### config.mk
export PLATFORM = ihp-sg13g2
export DESIGN_NAME = adder_bist
export DESIGN_NICKNAME = d
export VERILOG_FILES = /design/src/rtl/adder_bist.sv
export SDC_FILE = /design/constraint.sdc
export NUM_CORES = 1
export LEC_CHECK = 0
export BUFFER_PORTS_ARGS = -buffer_cell sg13g2_buf_2
export CAP_MARGIN = 20
export CELL_PAD_IN_SITES_DETAIL_PLACEMENT = 0
export CELL_PAD_IN_SITES_GLOBAL_PLACEMENT = 2
export CORE_UTILIZATION = 32
export DETAILED_ROUTE_END_ITERATION = 8
export PLACE_DENSITY = 0.71
export SYNTH_ARGS = -nofsm -noshare
export SYNTH_HDL_FRONTEND = slang
export SYNTH_SLANG_ARGS = --single-unit
### constraint.sdc
create_clock -name clk -period 1.4 [get_ports clk]
set_input_delay 0.28 -clock clk [delete_from_list [all_inputs] [get_ports clk]]
set_output_delay 0.28 -clock clk [all_outputs]
set_load 0.01 [all_outputs]
### src/rtl/adder_bist.sv
// Built-in self-test controller for a combinational full adder.
// Drives LFSR-generated {a,b,carry_in} vectors, waits a settle interval,
// checks {carry_out,sum} against the arithmetic sum and reports the outcome.
module adder_bist #(
  parameter int unsigned N_VECTORS     = 100,
  parameter int unsigned SETTLE_CYCLES = 1,
  parameter logic [15:0] LFSR_SEED     = 16'hACE1
) (
  input  logic                               clk,
  input  logic                               rst,
  input  logic                               start,
  output logic                               dut_a,
  output logic                               dut_b,
  output logic                               dut_carry_in,
  input  logic                               dut_sum,
  input  logic                               dut_carry_out,
  output logic                               busy,
  output logic                               done,
  output logic                               pass,
  output logic                               fail,
  output logic [$clog2(N_VECTORS+1)-1:0]     vector_count,
  output logic [2:0]                         error_vector,
  output logic [1:0]                         error_response
);

  localparam int unsigned VCW       = $clog2(N_VECTORS + 1);
  localparam int unsigned SCW       = $clog2(SETTLE_CYCLES + 1);
  localparam logic [15:0] LFSR_MASK = 16'hB400;

  // Reject parameter values the controller cannot operate with
  if (LFSR_SEED == 16'h0000) begin : g_bad_seed
    $error("adder_bist: LFSR_SEED must be nonzero");
  end
  if (N_VECTORS < 1) begin : g_bad_nvec
    $error("adder_bist: N_VECTORS must be >= 1");
  end
  if (SETTLE_CYCLES < 1) begin : g_bad_settle
    $error("adder_bist: SETTLE_CYCLES must be >= 1");
  end

  typedef enum logic [1:0] {
    IDLE   = 2'd0,
    SETTLE = 2'd1,
    CHECK  = 2'd2,
    DONE   = 2'd3
  } state_t;

  // Galois right-shift step of the x^16+x^14+x^13+x^11+1 LFSR
  function automatic logic [15:0] lfsr_next(input logic [15:0] cur);
    return (cur >> 1) ^ (cur[0] ? LFSR_MASK : 16'h0000);
  endfunction

  state_t           r_state, w_state_nxt;
  logic [15:0]      r_lfsr, w_lfsr_nxt;
  logic [2:0]       r_stim, w_stim_nxt;
  logic [SCW-1:0]   r_settle, w_settle_nxt;
  logic             r_busy, w_busy_nxt;
  logic             r_done, w_done_nxt;
  logic             r_pass, w_pass_nxt;
  logic             r_fail, w_fail_nxt;
  logic [VCW-1:0]   r_vector_count, w_vector_count_nxt;
  logic [2:0]       r_error_vector, w_error_vector_nxt;
  logic [1:0]       r_error_response, w_error_response_nxt;
  logic [1:0]       w_expected;
  logic             w_match;
  logic             w_last;

  assign w_expected = 2'(r_stim[2]) + 2'(r_stim[1]) + 2'(r_stim[0]);
  // X on the response counts as a mismatch in simulation
  assign w_match    = ({dut_carry_out, dut_sum} === w_expected);
  assign w_last     = ((32'(r_vector_count) + 32'd1) == N_VECTORS);

  // State register
  always_ff @(posedge clk or posedge rst) begin
    if (rst) r_state <= IDLE;
    else     r_state <= w_state_nxt;
  end

  // Next-state and next-output logic
  always_comb begin
    w_state_nxt          = r_state;
    w_lfsr_nxt           = r_lfsr;
    w_stim_nxt           = r_stim;
    w_settle_nxt         = r_settle;
    w_busy_nxt           = r_busy;
    w_done_nxt           = r_done;
    w_pass_nxt           = r_pass;
    w_fail_nxt           = r_fail;
    w_vector_count_nxt   = r_vector_count;
    w_error_vector_nxt   = r_error_vector;
    w_error_response_nxt = r_error_response;
    case (r_state)
      IDLE, DONE: begin
        if (start) begin
          w_stim_nxt           = {LFSR_SEED[0], LFSR_SEED[1], LFSR_SEED[2]};
          w_lfsr_nxt           = lfsr_next(LFSR_SEED);
          w_vector_count_nxt   = '0;
          w_done_nxt           = 1'b0;
          w_pass_nxt           = 1'b0;
          w_fail_nxt           = 1'b0;
          w_error_vector_nxt   = '0;
          w_error_response_nxt = '0;
          w_busy_nxt           = 1'b1;
          w_settle_nxt         = SCW'(SETTLE_CYCLES);
          w_state_nxt          = SETTLE;
        end
      end
      SETTLE: begin
        w_settle_nxt = r_settle - SCW'(1);
        if (r_settle == SCW'(1)) w_state_nxt = CHECK;
      end
      CHECK: begin
        if (!w_match) begin
          w_error_vector_nxt   = r_stim;
          w_error_response_nxt = {dut_carry_out, dut_sum};
          w_fail_nxt           = 1'b1;
          w_done_nxt           = 1'b1;
          w_busy_nxt           = 1'b0;
          w_state_nxt          = DONE;
        end else if (w_last) begin
          w_vector_count_nxt   = VCW'(N_VECTORS);
          w_pass_nxt           = 1'b1;
          w_done_nxt           = 1'b1;
          w_busy_nxt           = 1'b0;
          w_state_nxt          = DONE;
        end else begin
          w_vector_count_nxt   = r_vector_count + VCW'(1);
          w_stim_nxt           = {r_lfsr[0], r_lfsr[1], r_lfsr[2]};
          w_lfsr_nxt           = lfsr_next(r_lfsr);
          w_settle_nxt         = SCW'(SETTLE_CYCLES);
          w_state_nxt          = SETTLE;
        end
      end
      default: w_state_nxt = IDLE;
    endcase
  end

  // Datapath and output registers
  always_ff @(posedge clk or posedge rst) begin
    if (rst) begin
      r_lfsr           <= LFSR_SEED;
      r_stim           <= '0;
      r_settle         <= '0;
      r_busy           <= 1'b0;
      r_done           <= 1'b0;
      r_pass           <= 1'b0;
      r_fail           <= 1'b0;
      r_vector_count   <= '0;
      r_error_vector   <= '0;
      r_error_response <= '0;
    end else begin
      r_lfsr           <= w_lfsr_nxt;
      r_stim           <= w_stim_nxt;
      r_settle         <= w_settle_nxt;
      r_busy           <= w_busy_nxt;
      r_done           <= w_done_nxt;
      r_pass           <= w_pass_nxt;
      r_fail           <= w_fail_nxt;
      r_vector_count   <= w_vector_count_nxt;
      r_error_vector   <= w_error_vector_nxt;
      r_error_response <= w_error_response_nxt;
    end
  end

  assign {dut_a, dut_b, dut_carry_in} = r_stim;
  assign busy           = r_busy;
  assign done           = r_done;
  assign pass           = r_pass;
  assign fail           = r_fail;
  assign vector_count   = r_vector_count;
  assign error_vector   = r_error_vector;
  assign error_response = r_error_response;

endmodule

==> summary.md, run 1 <==
| Metric | Value |
|---|---|
| Status | `completed` |
| Worst-case clock buffer depth | `2` |
| Final Setup Violations | `0` |
| Cell count of the worst hold path | `2` |
| ANT cells | `0` |
| Hold path start | `dut_sum` |
| Nets | `about 220` |
| Non-filler instance count after layout | `220` |
| Routed wl Metal4 | `roughly 55 um` |
| Metal2 wire length | `3.087 mm` |
| Cts bufs inserted | `9` |
| Cells along the critical path | `or3_1 -> a221oi_1 -> buf_2 -> a21oi_2 -> nor2_2 -> buf_1 -> mux2_2` |
| Initial drt markers | `56` |
| GRT overflow | `0` |
| CP required | `approximately 1500 ps` |
| Ys Warns | `1` |
| PortBufs | `23` |
| Area delta synth->final | `13.63%` |
| Die ar. | `~18,000 sq um` |
| FMAX | `between 0.7 and 0.8 GHz` |
| Worst-path clk slew | `about 40 ps` |
| Min Tclk post-route | `approximately 1300 ps` |
| Max stage delay on crit path | `around 230 ps` |
| Core area | `around 10000 sq um` |
| Ports | `24` |
| Die Ht | `136.0 um` |
| RD Place Congestion | `around 0.46` |
| First-pass iteration count of the detailed router | `4` |
| Wire length per cell | `about 26 um` |
| Tcrit/Tclk final | `between 90% and 100%` |
| Gr usage total | `4.643%` |
| Number of global-route vias before repair | `roughly 1.5k` |
| RSZ-0062 raised after global routing | `no` |
| CTS H-tree depth | `3` |
| Initial antenna violation count | `0` |
| Critical Path AT | `between 1000 and 1500 ps` |
| Worst R2R Start | `r_stim[1]$_DFFE_PP0P_` |
| Post-Syn Area | `approximately 3300 sq um` |
| Pleak | `0.3997 uW` |
| Slew Limit Headroom | `around nine tenths` |
| Pins over their fanout limit | `0` |
| Yosys reg bits | `37` |
| First-pass GRT wire length | `roughly 9.3 mm` |
| Placed Cells | `roughly 210` |
| Setup Skew | `around 5.3 ps` |
| Die width | `about 140 um` |
| Mapped Nets | `178` |
| Worst setup SP type | `flop` |
| CTS tree | `done` |
| Top FF cell, synth | `dfrbpq_1` |
| Routed via count | `1,328` |
| Netlist cell types | `27` |
| Endpoint, Worst Hold | `error_response[0]$_DFFE_PP0P_` |
| Hold Crit Class | `in2reg` |
| Syn Area/Cell | `about 19 sq um` |
| Final hold viol count | `0` |
| Post-DR vias/cell | `just over 6` |
| Max Transition Viols Final | `0` |
| Starting Density | `between 30% and 40%` |
| Worst Path Max Fanout | `6` |
| Final Cell Area | `~3700 sq um` |
| CP Class | `reg2reg` |
| Routed WL | `5.745 mm` |
| Pin slew with the least headroom to its limit | `between 200 and 250 ps` |
| Largest net degree at the start of global routing | `9` |
| Pwr/cell area | `794.4 nW/um^2` |
| Max-cap viol count | `0` |
| Placed inst area | `between 3000 and 4000 sq um` |
| Critical Path Sink Type | `flop` |
| Mapped Cells | `173` |
| RR Endpoint | `r_lfsr[11]$_DFFE_PP1P_` |
| Seq/Total Area, Yosys | `between 50% and 60%` |
| DR WL Metal3 | `2.601 mm` |
| VDD IR max | `about 8.2 mV` |
| Final ANT Viol Nets | `0` |
| Reg2reg path depth | `7` |
| Layout cell share with drive strength beyond 1 | `approximately 22%` |
| # rows | `26` |
| Worst R2R Setup Slack | `110 ps` |
| N_taps | `0` |
| DP HPWL | `4.395 mm` |
| Hold Slack | `~280 ps` |
| Clock Latency Late Sink | `220 ps` |
| Critical-path top delay cell | `dfrbpq_1` |
| Root Buffer | `buf_4` |
| DRC viols | `0` |
| Clock sinks | `37` |
| Hold_buf cts | `0` |
final cells by class:
| type | instances | area (sq um) |
|---|---|---|
| fill | 640 | 6153 |
| sequential | 37 | 1813 |
| multi-input combinational | 119 | 1332 |
| timing repair buffer | 40 | 350.2 |
| clock buffer | 9 | 130.6 |
| inverter | 12 | 65.32 |
| clock inverter | 3 | 16.33 |
cell families (layout without fill, tap and decap cells):
logic type	after synthesis	count (layout)	synth area share [%]
AND/OR/NAND/NOR	61	61	16.63
flip-flops	37	37	55.56
AO/OA/AOI/OAI	33	33	10.57
multiplexers	19	19	10.96
buffers and inverters	17	64	3.615
XOR/XNOR	6	6	2.670
metal layers:
| metal | share of wire [%] | global-route usage, % | up-vias |
|---|---|---|---|
| Metal4 | 0.96 | 0 | 0 |
| Metal3 | 45 | 7.588 | 16 |
| Metal1 | - | - | 709 |
| Metal2 | 54 | 11.41 | 603 |
| Metal5 | 0 | 0 | - |
synthesized netlist by cell type, types with 2 or more instances:
master	count	share of area, %
nand3_1	4	1.1
a221oi_1	2	0.89
a21o_1	7	2.7
buf_1	4	0.89
nor3_1	3	0.83
and3_1	2	0.78
or2_1	3	0.83
nand3b_1	2	0.78
nand2b_1	11	3.1
inv_1	12	2.0
dfrbpq_1	37	56
nand2_1	11	2.4
xor2_1	3	1.3
a21oi_1	9	2.5
a22oi_1	2	0.67
and2_1	14	3.9
mux2_2	7	4.3
nor2_1	7	1.6
xnor2_1	3	1.3
mux2_1	12	6.7
o21ai_1	12	3.3
through the flow:
stage | TNS, ps | worst slack [ps] | total power, uW | util [%]
finish | 0 | 107.5 | 2945 | 37.60
floorplan | 0 | 56.84 | 2258 | -
CTS | 0 | 82.21 | 2972 | 37.49
detailed placement | -25.40 | -8.032 | 2490 | 36.00
global placement | 0 | 18.93 | 2463 | 36.00
global route | 0 | 19.71 | 3110 | 37.60
repair_timing:
action,4_1_cts,5_1_grt
setup endpoints to repair,0,8
resized for setup,0,1
setup buffers,0,1
worst max-delay path, delay by kind of cell (launching register included):
| kind | cells | cell delay, ps |
|---|---|---|
| flops | 1 | 230 |
| mux | 1 | 210 |
| buf+inv | 2 | 280 |
| simple gates | 2 | 270 |
| compound gates | 2 | 170 |
sequential cells by signal, indices dropped and copies added (netlist names), 2 cells and up:
name            cells
r_lfsr             16
r_state             2
vector_count        7
error_vector        3
r_stim              2
error_response      2
how the worst max path moves through the flow:
stage	start	end	depth (start not counted)	slack, ps
global route	r_stim[1]$_DFFE_PP0P_	r_lfsr[11]$_DFFE_PP1P_	7	20
detailed placement	dut_carry_out	r_lfsr[9]$_DFFE_PP0P_	7	-8
global placement	dut_carry_out	r_lfsr[8]$_DFFE_PP0P_	7	20
finish	r_stim[1]$_DFFE_PP0P_	r_lfsr[11]$_DFFE_PP1P_	7	110
CTS	r_stim[1]$_DFFE_PP0P_	r_lfsr[6]$_DFFE_PP1P_	6	80
floorplan	dut_carry_out	r_lfsr[12]$_DFFE_PP0P_	6	60
report_power, final:
group | switching (uW) | total (uW) | internal [uW]
registers | 101 | 1810 | 1710
clock network | 236 | 478 | 242
logic | 335 | 656 | 321
total | 672 | 2940 | 2270
layout by cell type (no fill, tap or decap):
cell	instances
a21oi_2	1
o21ai_1	12
a21oi_1	9
and3_1	2
buf_4	10
mux2_1	12
or3_1	1
buf_1	10
nor3_1	3
xnor2_1	3
nand3_1	4
and2_1	14
dfrbpq_1	37
nor2_2	1
inv_1	15
a21o_1	7
nand2b_1	11
nor2_1	7
a221oi_1	2
nor2b_1	1
nor4_1	1
nand2_1	11
or2_1	3
xor2_1	3
nand3b_1	2
a22oi_1	2
buf_2	29
mux2_2	7
No activity file was read; power rests on OpenSTA's default activity.
==> inputs of run 2 (changes only) <==
--- a/config.mk
+++ b/config.mk
@@ -5,13 +5,15 @@
 export SDC_FILE = /design/constraint.sdc
 export NUM_CORES = 1
 export LEC_CHECK = 0
+export ABC_AREA = 1
 export BUFFER_PORTS_ARGS = -buffer_cell sg13g2_buf_2
 export CAP_MARGIN = 20
 export CELL_PAD_IN_SITES_DETAIL_PLACEMENT = 0
 export CELL_PAD_IN_SITES_GLOBAL_PLACEMENT = 2
+export CORE_ASPECT_RATIO = 0.75
 export CORE_UTILIZATION = 32
 export DETAILED_ROUTE_END_ITERATION = 8
-export PLACE_DENSITY = 0.71
+export PLACE_DENSITY = 0.75
 export SYNTH_ARGS = -nofsm -noshare
 export SYNTH_HDL_FRONTEND = slang
 export SYNTH_SLANG_ARGS = --single-unit
==> summary.md, run 2 <==
| Metric | Value |
|---|---|
| Final Cell Area | `between 4000 and 5000 sq um` |
| Ys Warns | `1` |
| Tcrit/Tclk final | `between 80% and 90%` |
| Commonest cells after routing, fill and taps aside | `nand2_1 (75), dfrbpq_1 (35), buf_1 (33)` |
| First-pass iteration count of the detailed router | `4` |
| Largest area contributor in the netlist | `dfrbpq_1` |
| Slew Limit Headroom | `roughly 91%` |
| Pins over their fanout limit | `0` |
| Hold Slack | `234.6 ps` |
| Root Buffer | `buf_4` |
| First-pass GRT wire length | `roughly 10 mm` |
| Core area | `10,390 sq um` |
| Clock Latency Late Sink | `around 230 ps` |
| ANT cells | `0` |
| Routed via count | `1,642` |
| Min Tclk post-route | `between 1000 and 1500 ps` |
| FMAX | `around 0.8 GHz` |
| Seq/Total Area, Yosys | `between 50% and 60%` |
| Syn Area/Cell | `14.97 sq um` |
| Post-Syn Area | `3444 sq um` |
| Utilization after layout | `39.60%` |
| Clock sinks | `37` |
| Nets | `304` |
| Netlist cell types | `23` |
| DRC viols | `0` |
| Final ANT Viol Nets | `0` |
| # rows | `23` |
| VDD IR max | `between 7 and 8 mV` |
| Setup TNS Final | `0 ps` |
| Yosys reg bits | `37` |
| Post-DR vias/cell | `approximately 5.5` |
| Main combinational cell family by area after synthesis | `simple AND/OR/NAND/NOR gates` |
| Critical Path Sink Type | `flop` |
| Critical Path AT | `between 1000 and 1500 ps` |
| Most flop-heavy register | `r_lfsr` |
| Max-cap viol count | `0` |
| Cts bufs inserted | `9` |
| CTS tree | `done` |
| DP HPWL | `between 4 and 5 mm` |
| Max FFs per register | `16` |
| Largest net degree at the start of global routing | `9` |
| Mapped Nets | `235` |
| Routed WL | `about 6.3 mm` |
| Initial drt markers | `55` |
| Count leader, synth | `nand2_1` |
| CP required | `around 1500 ps` |
| Largest cells by area after synthesis | `dfrbpq_1 (53%), nand2_1 (16%), nand3_1 (5.8%), o21ai_1 (4.5%), nand2_2 (4.4%)` |
| Setup Skew | `6.306 ps` |
| Status | `completed` |
| PortBufs | `23` |
| N_taps | `0` |
| Hold Crit Class | `in2reg` |
| Hold_buf cts | `0` |
| Wire length per cell | `~21 um` |
| Post-synthesis compound-gate area fraction | `around 6.5%` |
| Placed inst area | `roughly 4000 sq um` |
| Commonest non-fill, non-tap cell in the layout | `nand2_1` |
| Fillcell total | `680` |
| Ports | `24` |
| Final hold viol count | `0` |
| Die ar. | `around 19,000 sq um` |
| Area delta synth->final | `19.49%` |
| Mapped Cells | `230` |
| Layout cell share with drive strength beyond 1 | `around a fifth` |
| Area share of the largest cell type after synthesis | `a little over half` |
| Worst-path clk slew | `approximately 40 ps` |
| RSZ-0062 raised after global routing | `no` |
| Commonest cells post-synth | `nand2_1 (76), dfrbpq_1 (37), inv_1 (22), nand3_1 (22), o21ai_1 (17)` |
| Post-synthesis simple-gate area fraction | `between 30 and 40%` |
| Worst setup SP type | `flop` |
| CTS H-tree depth | `3` |
| Pwr/cell area | `around 840 nW/um^2` |
| Gr usage total | `under 10%` |
| CP Class | `reg2reg` |
| RD Place Congestion | `approximately 0.44` |
| Number of global-route vias before repair | `1,763` |
| Initial antenna violation count | `0` |
| Starting Density | `between 30 and 40%` |
| Top FF cell, synth | `dfrbpq_1` |
| Pleak | `0.4058 uW` |
| Die width | `154.8 um` |
| Die Ht | `124.8 um` |
| Area share of xor/xnor cells in the synthesized design | `1.686%` |
| Final Setup Violations | `0` |
| Pin slew with the least headroom to its limit | `230.7 ps` |
| Worst-case clock buffer depth | `2` |
| Post-synthesis mux area share | `0%` |
| Worst Path Max Fanout | `7` |
| Max Transition Viols Final | `0` |
| GRT overflow | `0` |
-- run 2: cell types whose count changed after synthesis, sizes merged, moves of 12 or more --
| cell | previous run | this run |
|---|---|---|
| nand4 | 0 | 12 |
| and2 | 14 | 1 |
| nand2 | 11 | 90 |
| nand3 | 4 | 22 |
| mux2 | 19 | 0 |
-- run 2: cell type report --
cell class / instances / area (sq um) / area share [%]
clock buffers: 9 / 130.6 / 3.175
clock inverters: 3 / 16.33 / 0.3968
inverters: 22 / 119.8 / 2.910
multi-input cells: 164 / 1442 / 35.05
flip-flops and latches: 37 / 1816 / 44.14
repair buffers: 65 / 589.7 / 14.33
-- run 2: path summary, 6_finish.rpt --
kind                                        from                       endpoint  slack, ps  cells after the start
max in group asynchronous                    rst    error_vector[0]$_DFFE_PP0P_        710                      3
max reg2reg                r_stim[2]$_DFFE_PP0P_          r_lfsr[8]$_DFFE_PP0P_        150                     12
min in group asynchronous                    rst          r_lfsr[8]$_DFFE_PP0P_        520                      3
max                        r_stim[2]$_DFFE_PP0P_          r_lfsr[8]$_DFFE_PP0P_        150                     12
min                                dut_carry_out  error_response[1]$_DFFE_PP0P_        230                      3
min reg2reg                     busy$_DFFE_PP0P_               busy$_DFFE_PP0P_        290                      2
-- run 2: routing by layer --
| metal | track usage [%] | up-vias | wire [um] |
|---|---|---|---|
| Metal5 | 0 | - | 17 |
| Metal4 | 0 | 2 | 18 |
| Metal3 | 8.606 | 12 | 3112 |
| Metal2 | 10.57 | 704 | 3155 |
| Metal1 | - | 924 | - |
-- run 2: cell families (layout without fill, tap and decap cells) --
logic type,after synthesis,count (layout)
compound gates,24,24
xor+xnor,4,4
buf+inv,29,99
flops,37,37
simple gates,136,136
-- run 2: critical path, stage by stage, from the launching register on --
cell	delay, ps
dfrbpq_2	210
inv_1	40
nand2_1	70
nand2_1	80
nand2_1	60
nand3_1	70
nand2_1	50
nand2_1	70
buf_1	90
nor2_2	130
buf_8	130
nand3_1	80
nand2_1	50
-- run 2: timing repair --
item                       4_1_cts  5_1_grt
setup endpoints to repair        0       29
setup buffers                    0        2
gates resized for setup          0       10
hold endpoints to repair         0        0
-- run 2: per-stage QoR --
| step | instances | power [uW] | worst slack, ps |
|---|---|---|---|
| detailed placement | 286 | 2959 | 55.65 |
| global route | 300 | 3693 | 9.380 |
| CTS | 298 | 3457 | 35.55 |
| floorplan | 230 | 2602 | 146.2 |
| global placement | 286 | 2958 | 84.81 |
| finish | 300 | 3462 | 148.3 |
-- run 2: where the power goes --
part,total (uW),switching [uW],internal [uW]
logic,996,574,423
registers,1980,111,1860
clock network,491,249,242
==> inputs of run 3 (changes only) <==
==> constraint.sdc (replaced) <==
create_clock -name clk -period 1.4 [get_ports clk]
set_input_delay 0.42 -clock clk [delete_from_list [all_inputs] [get_ports clk]]
set_output_delay 0.42 -clock clk [all_outputs]
set_load 0.01 [all_outputs]
==> summary.md, run 3 (synthesized netlist as in run 2, its figures left out) <==
| Metric | Value |
|---|---|
| Clock Latency Late Sink | `approximately 230 ps` |
| Sw Ratio | `26.98%` |
| CTS H-tree depth | `3` |
| Area occupied by multi-input gates | `1442 sq um` |
| Post-DR vias/cell | `~5.7` |
| Core area | `just over 10,000 sq um` |
| Starting Density | `between 30 and 40%` |
| Flop pwr share | `a little under three fifths` |
| Routed WL | `between 6 and 7 mm` |
| N_taps | `0` |
| P_sw | `929.9 uW` |
| Largest net degree at the start of global routing | `9` |
| Area delta synth->final | `17.54%` |
| Gr usage total | `~4.5%` |
| DP HPWL | `4.775 mm` |
| Worst Path Max Fanout | `7` |
| First-pass GRT wire length | `~10 mm` |
| VDD IR max | `16.29 mV` |
| Clock share of power | `14.2%` |
| Total power | `between 3000 and 4000 uW` |
| Final Setup Violations | `0` |
| CTS tree | `done` |
| Hold Crit Class | `reg2reg` |
| Worst setup SP type | `flop` |
| Max stage delay on crit path | `190 ps` |
| Internal Pwr Total | `roughly 2500 uW` |
| CP required | `1510 ps` |
| Worst-case clock buffer depth | `2` |
| Min Tclk post-route | `around 1300 ps` |
| Commonest cells after routing, fill and taps aside | `nand2_1 (75), dfrbpq_1 (35), buf_2 (31)` |
| CP Class | `reg2reg` |
| Hold path start | `r_lfsr[2]$_DFFE_PP0P_` |
| Worst R2R Setup Slack | `around 140 ps` |
| Pleak | `between 0.4 and 0.5 uW` |
| Slew Limit Headroom | `between 90 and 100%` |
| Cells along the critical path | `nand2_2 -> nor3_2 -> nand2_1 -> nand2_1 -> nand2_2 -> nor2b_2 -> nand2_2 -> nand3_1 -> buf_4 -> buf_2 -> and2_1` |
| Combinational Power Share | `approximately 29%` |
| DRC viols | `0` |
| Final hold viol count | `0` |
| Pin slew with the least headroom to its limit | `203.4 ps` |
| Tcrit/Tclk final | `about nine tenths` |
| First-pass iteration count of the detailed router | `4` |
| DP Worst Slack | `~23 ps` |
| Nets | `a little under 300` |
| Endpoint, Worst Hold | `r_lfsr[2]$_DFFE_PP0P_` |
| Critical Path AT | `about 1400 ps` |
| Commonest non-fill, non-tap cell in the layout | `nand2_1` |
| WP buf/inv | `2` |
| PortBufs | `23` |
| Final Worst Setup Slack | `approximately 140 ps` |
| Most frequent CP cell | `nand2_2` |
| ANT cells | `0` |
| Clock sinks | `37` |
| FMAX | `a little under 0.8 GHz` |
| Pins over their fanout limit | `0` |
| Hold_buf cts | `0` |
| Max Transition Viols Final | `0` |
| Critical Path Start | `vector_count[1]$_DFFE_PP0P_` |
| Wire length per cell | `21.03 um` |
| RR Endpoint | `r_state[1]$_DFFE_PP0P_` |
| Setup Skew | `slightly below 6 ps` |
| Die ar. | `about 19,000 sq um` |
| Max-cap viol count | `0` |
| Layout cell share with drive strength beyond 1 | `23.71%` |
| Critical Path Sink Type | `flop` |
| Initial antenna violation count | `0` |
| Most flop-heavy register | `r_lfsr` |
| Die width | `approximately 150 um` |
| Final ANT Viol Nets | `0` |
| # rows | `23` |
| Max FFs per register | `16` |
| Worst-path clk slew | `around 40 ps` |
| Initial drt markers | `37` |
| Reg2reg path depth | `11` |
| Number of global-route vias before repair | `approximately 1.7k` |
| Routed via count | `approximately 1.6k` |
| Root Buffer | `buf_4` |
| Storage element area | `approximately 1800 sq um` |
| Fillcell total | `between 600 and 700` |
| Cell count of the worst hold path | `2` |
| Crit path max-delay family | `simple AND/OR/NAND/NOR gates` |
| Status | `completed` |
| RD Place Congestion | `~0.45` |
| Ports | `24` |
| Utilization after layout | `about two fifths` |
| GRT overflow | `0` |
| Pwr/cell area | `roughly 850 nW/um^2` |
| Critical-path top delay cell | `dfrbpq_1` |
| Cts bufs inserted | `9` |
| Worst R2R Start | `vector_count[1]$_DFFE_PP0P_` |
| Die Ht | `124.8 um` |
run 3: worst max path at each step:
| stage | slack (ps) | to | cells past startpoint |
|---|---|---|---|
| after floorplan | 130 | busy$_DFFE_PP0P_ | 1 |
| after global routing | -7 | r_lfsr[4]$_DFFE_PP0P_ | 12 |
| after detailed placement | 20 | r_lfsr[14]$_DFFE_PP0P_ | 11 |
| after CTS | 60 | r_lfsr[14]$_DFFE_PP0P_ | 13 |
| after global placement | 40 | r_lfsr[15]$_DFFE_PP1P_ | 9 |
| final | 140 | r_state[1]$_DFFE_PP0P_ | 11 |
run 3: per-layer routing:
metal   wire length (um)  track usage (%)  vias up  part of all wire, %
Metal3              3121            8.515        8                   51
Metal1                 -                -      900                    -
Metal5                 0                0        -                    0
Metal4                28                0        0                 0.46
Metal2              2971            9.724      741                   49
run 3: stage by stage:
step / hold WS [ps] / instances / area (sq um) / TNS, ps
CTS: 291.4 / 288 / 3999 / 0
finish: 286.4 / 291 / 4048 / 0
global route: 301.0 / 291 / 4048 / -9.313
floorplan: 265.8 / 230 / 3444 / 0
detailed placement: 278.8 / 276 / 3852 / 0
global placement: 278.7 / 276 / 3852 / 0
run 3: worst min-delay path, stage by stage, from the launching register on:
cell and delay, ps:
dfrbpq_1 180, nand2_2 30, nand2_1 40
run 3: cell type report:
class	instances	area share (%)
Multi-Input combinational cell	164	35.63
Sequential cell	37	44.87
Inverter	22	2.958
Clock inverter	3	0.4034
Timing Repair Buffer	56	12.91
Clock buffer	9	3.227
run 3: power groups by stage:
| stage | sequential, uW | clock, uW | combinational, uW |
|---|---|---|---|
| final | 1970 | 489 | 984 |
| after global placement | 1990 | 0 | 957 |
| after global routing | 2000 | 549 | 1110 |
| after detailed placement | 1990 | 0 | 963 |
| after floorplan | 2000 | 0 | 604 |
| after CTS | 1980 | 501 | 969 |
run 3: timing repair:
| action | CTS | global route |
|---|---|---|
| resized for setup | 0 | 8 |
| setup buffers | 0 | 3 |
| setup endpoints to repair | 0 | 31 |
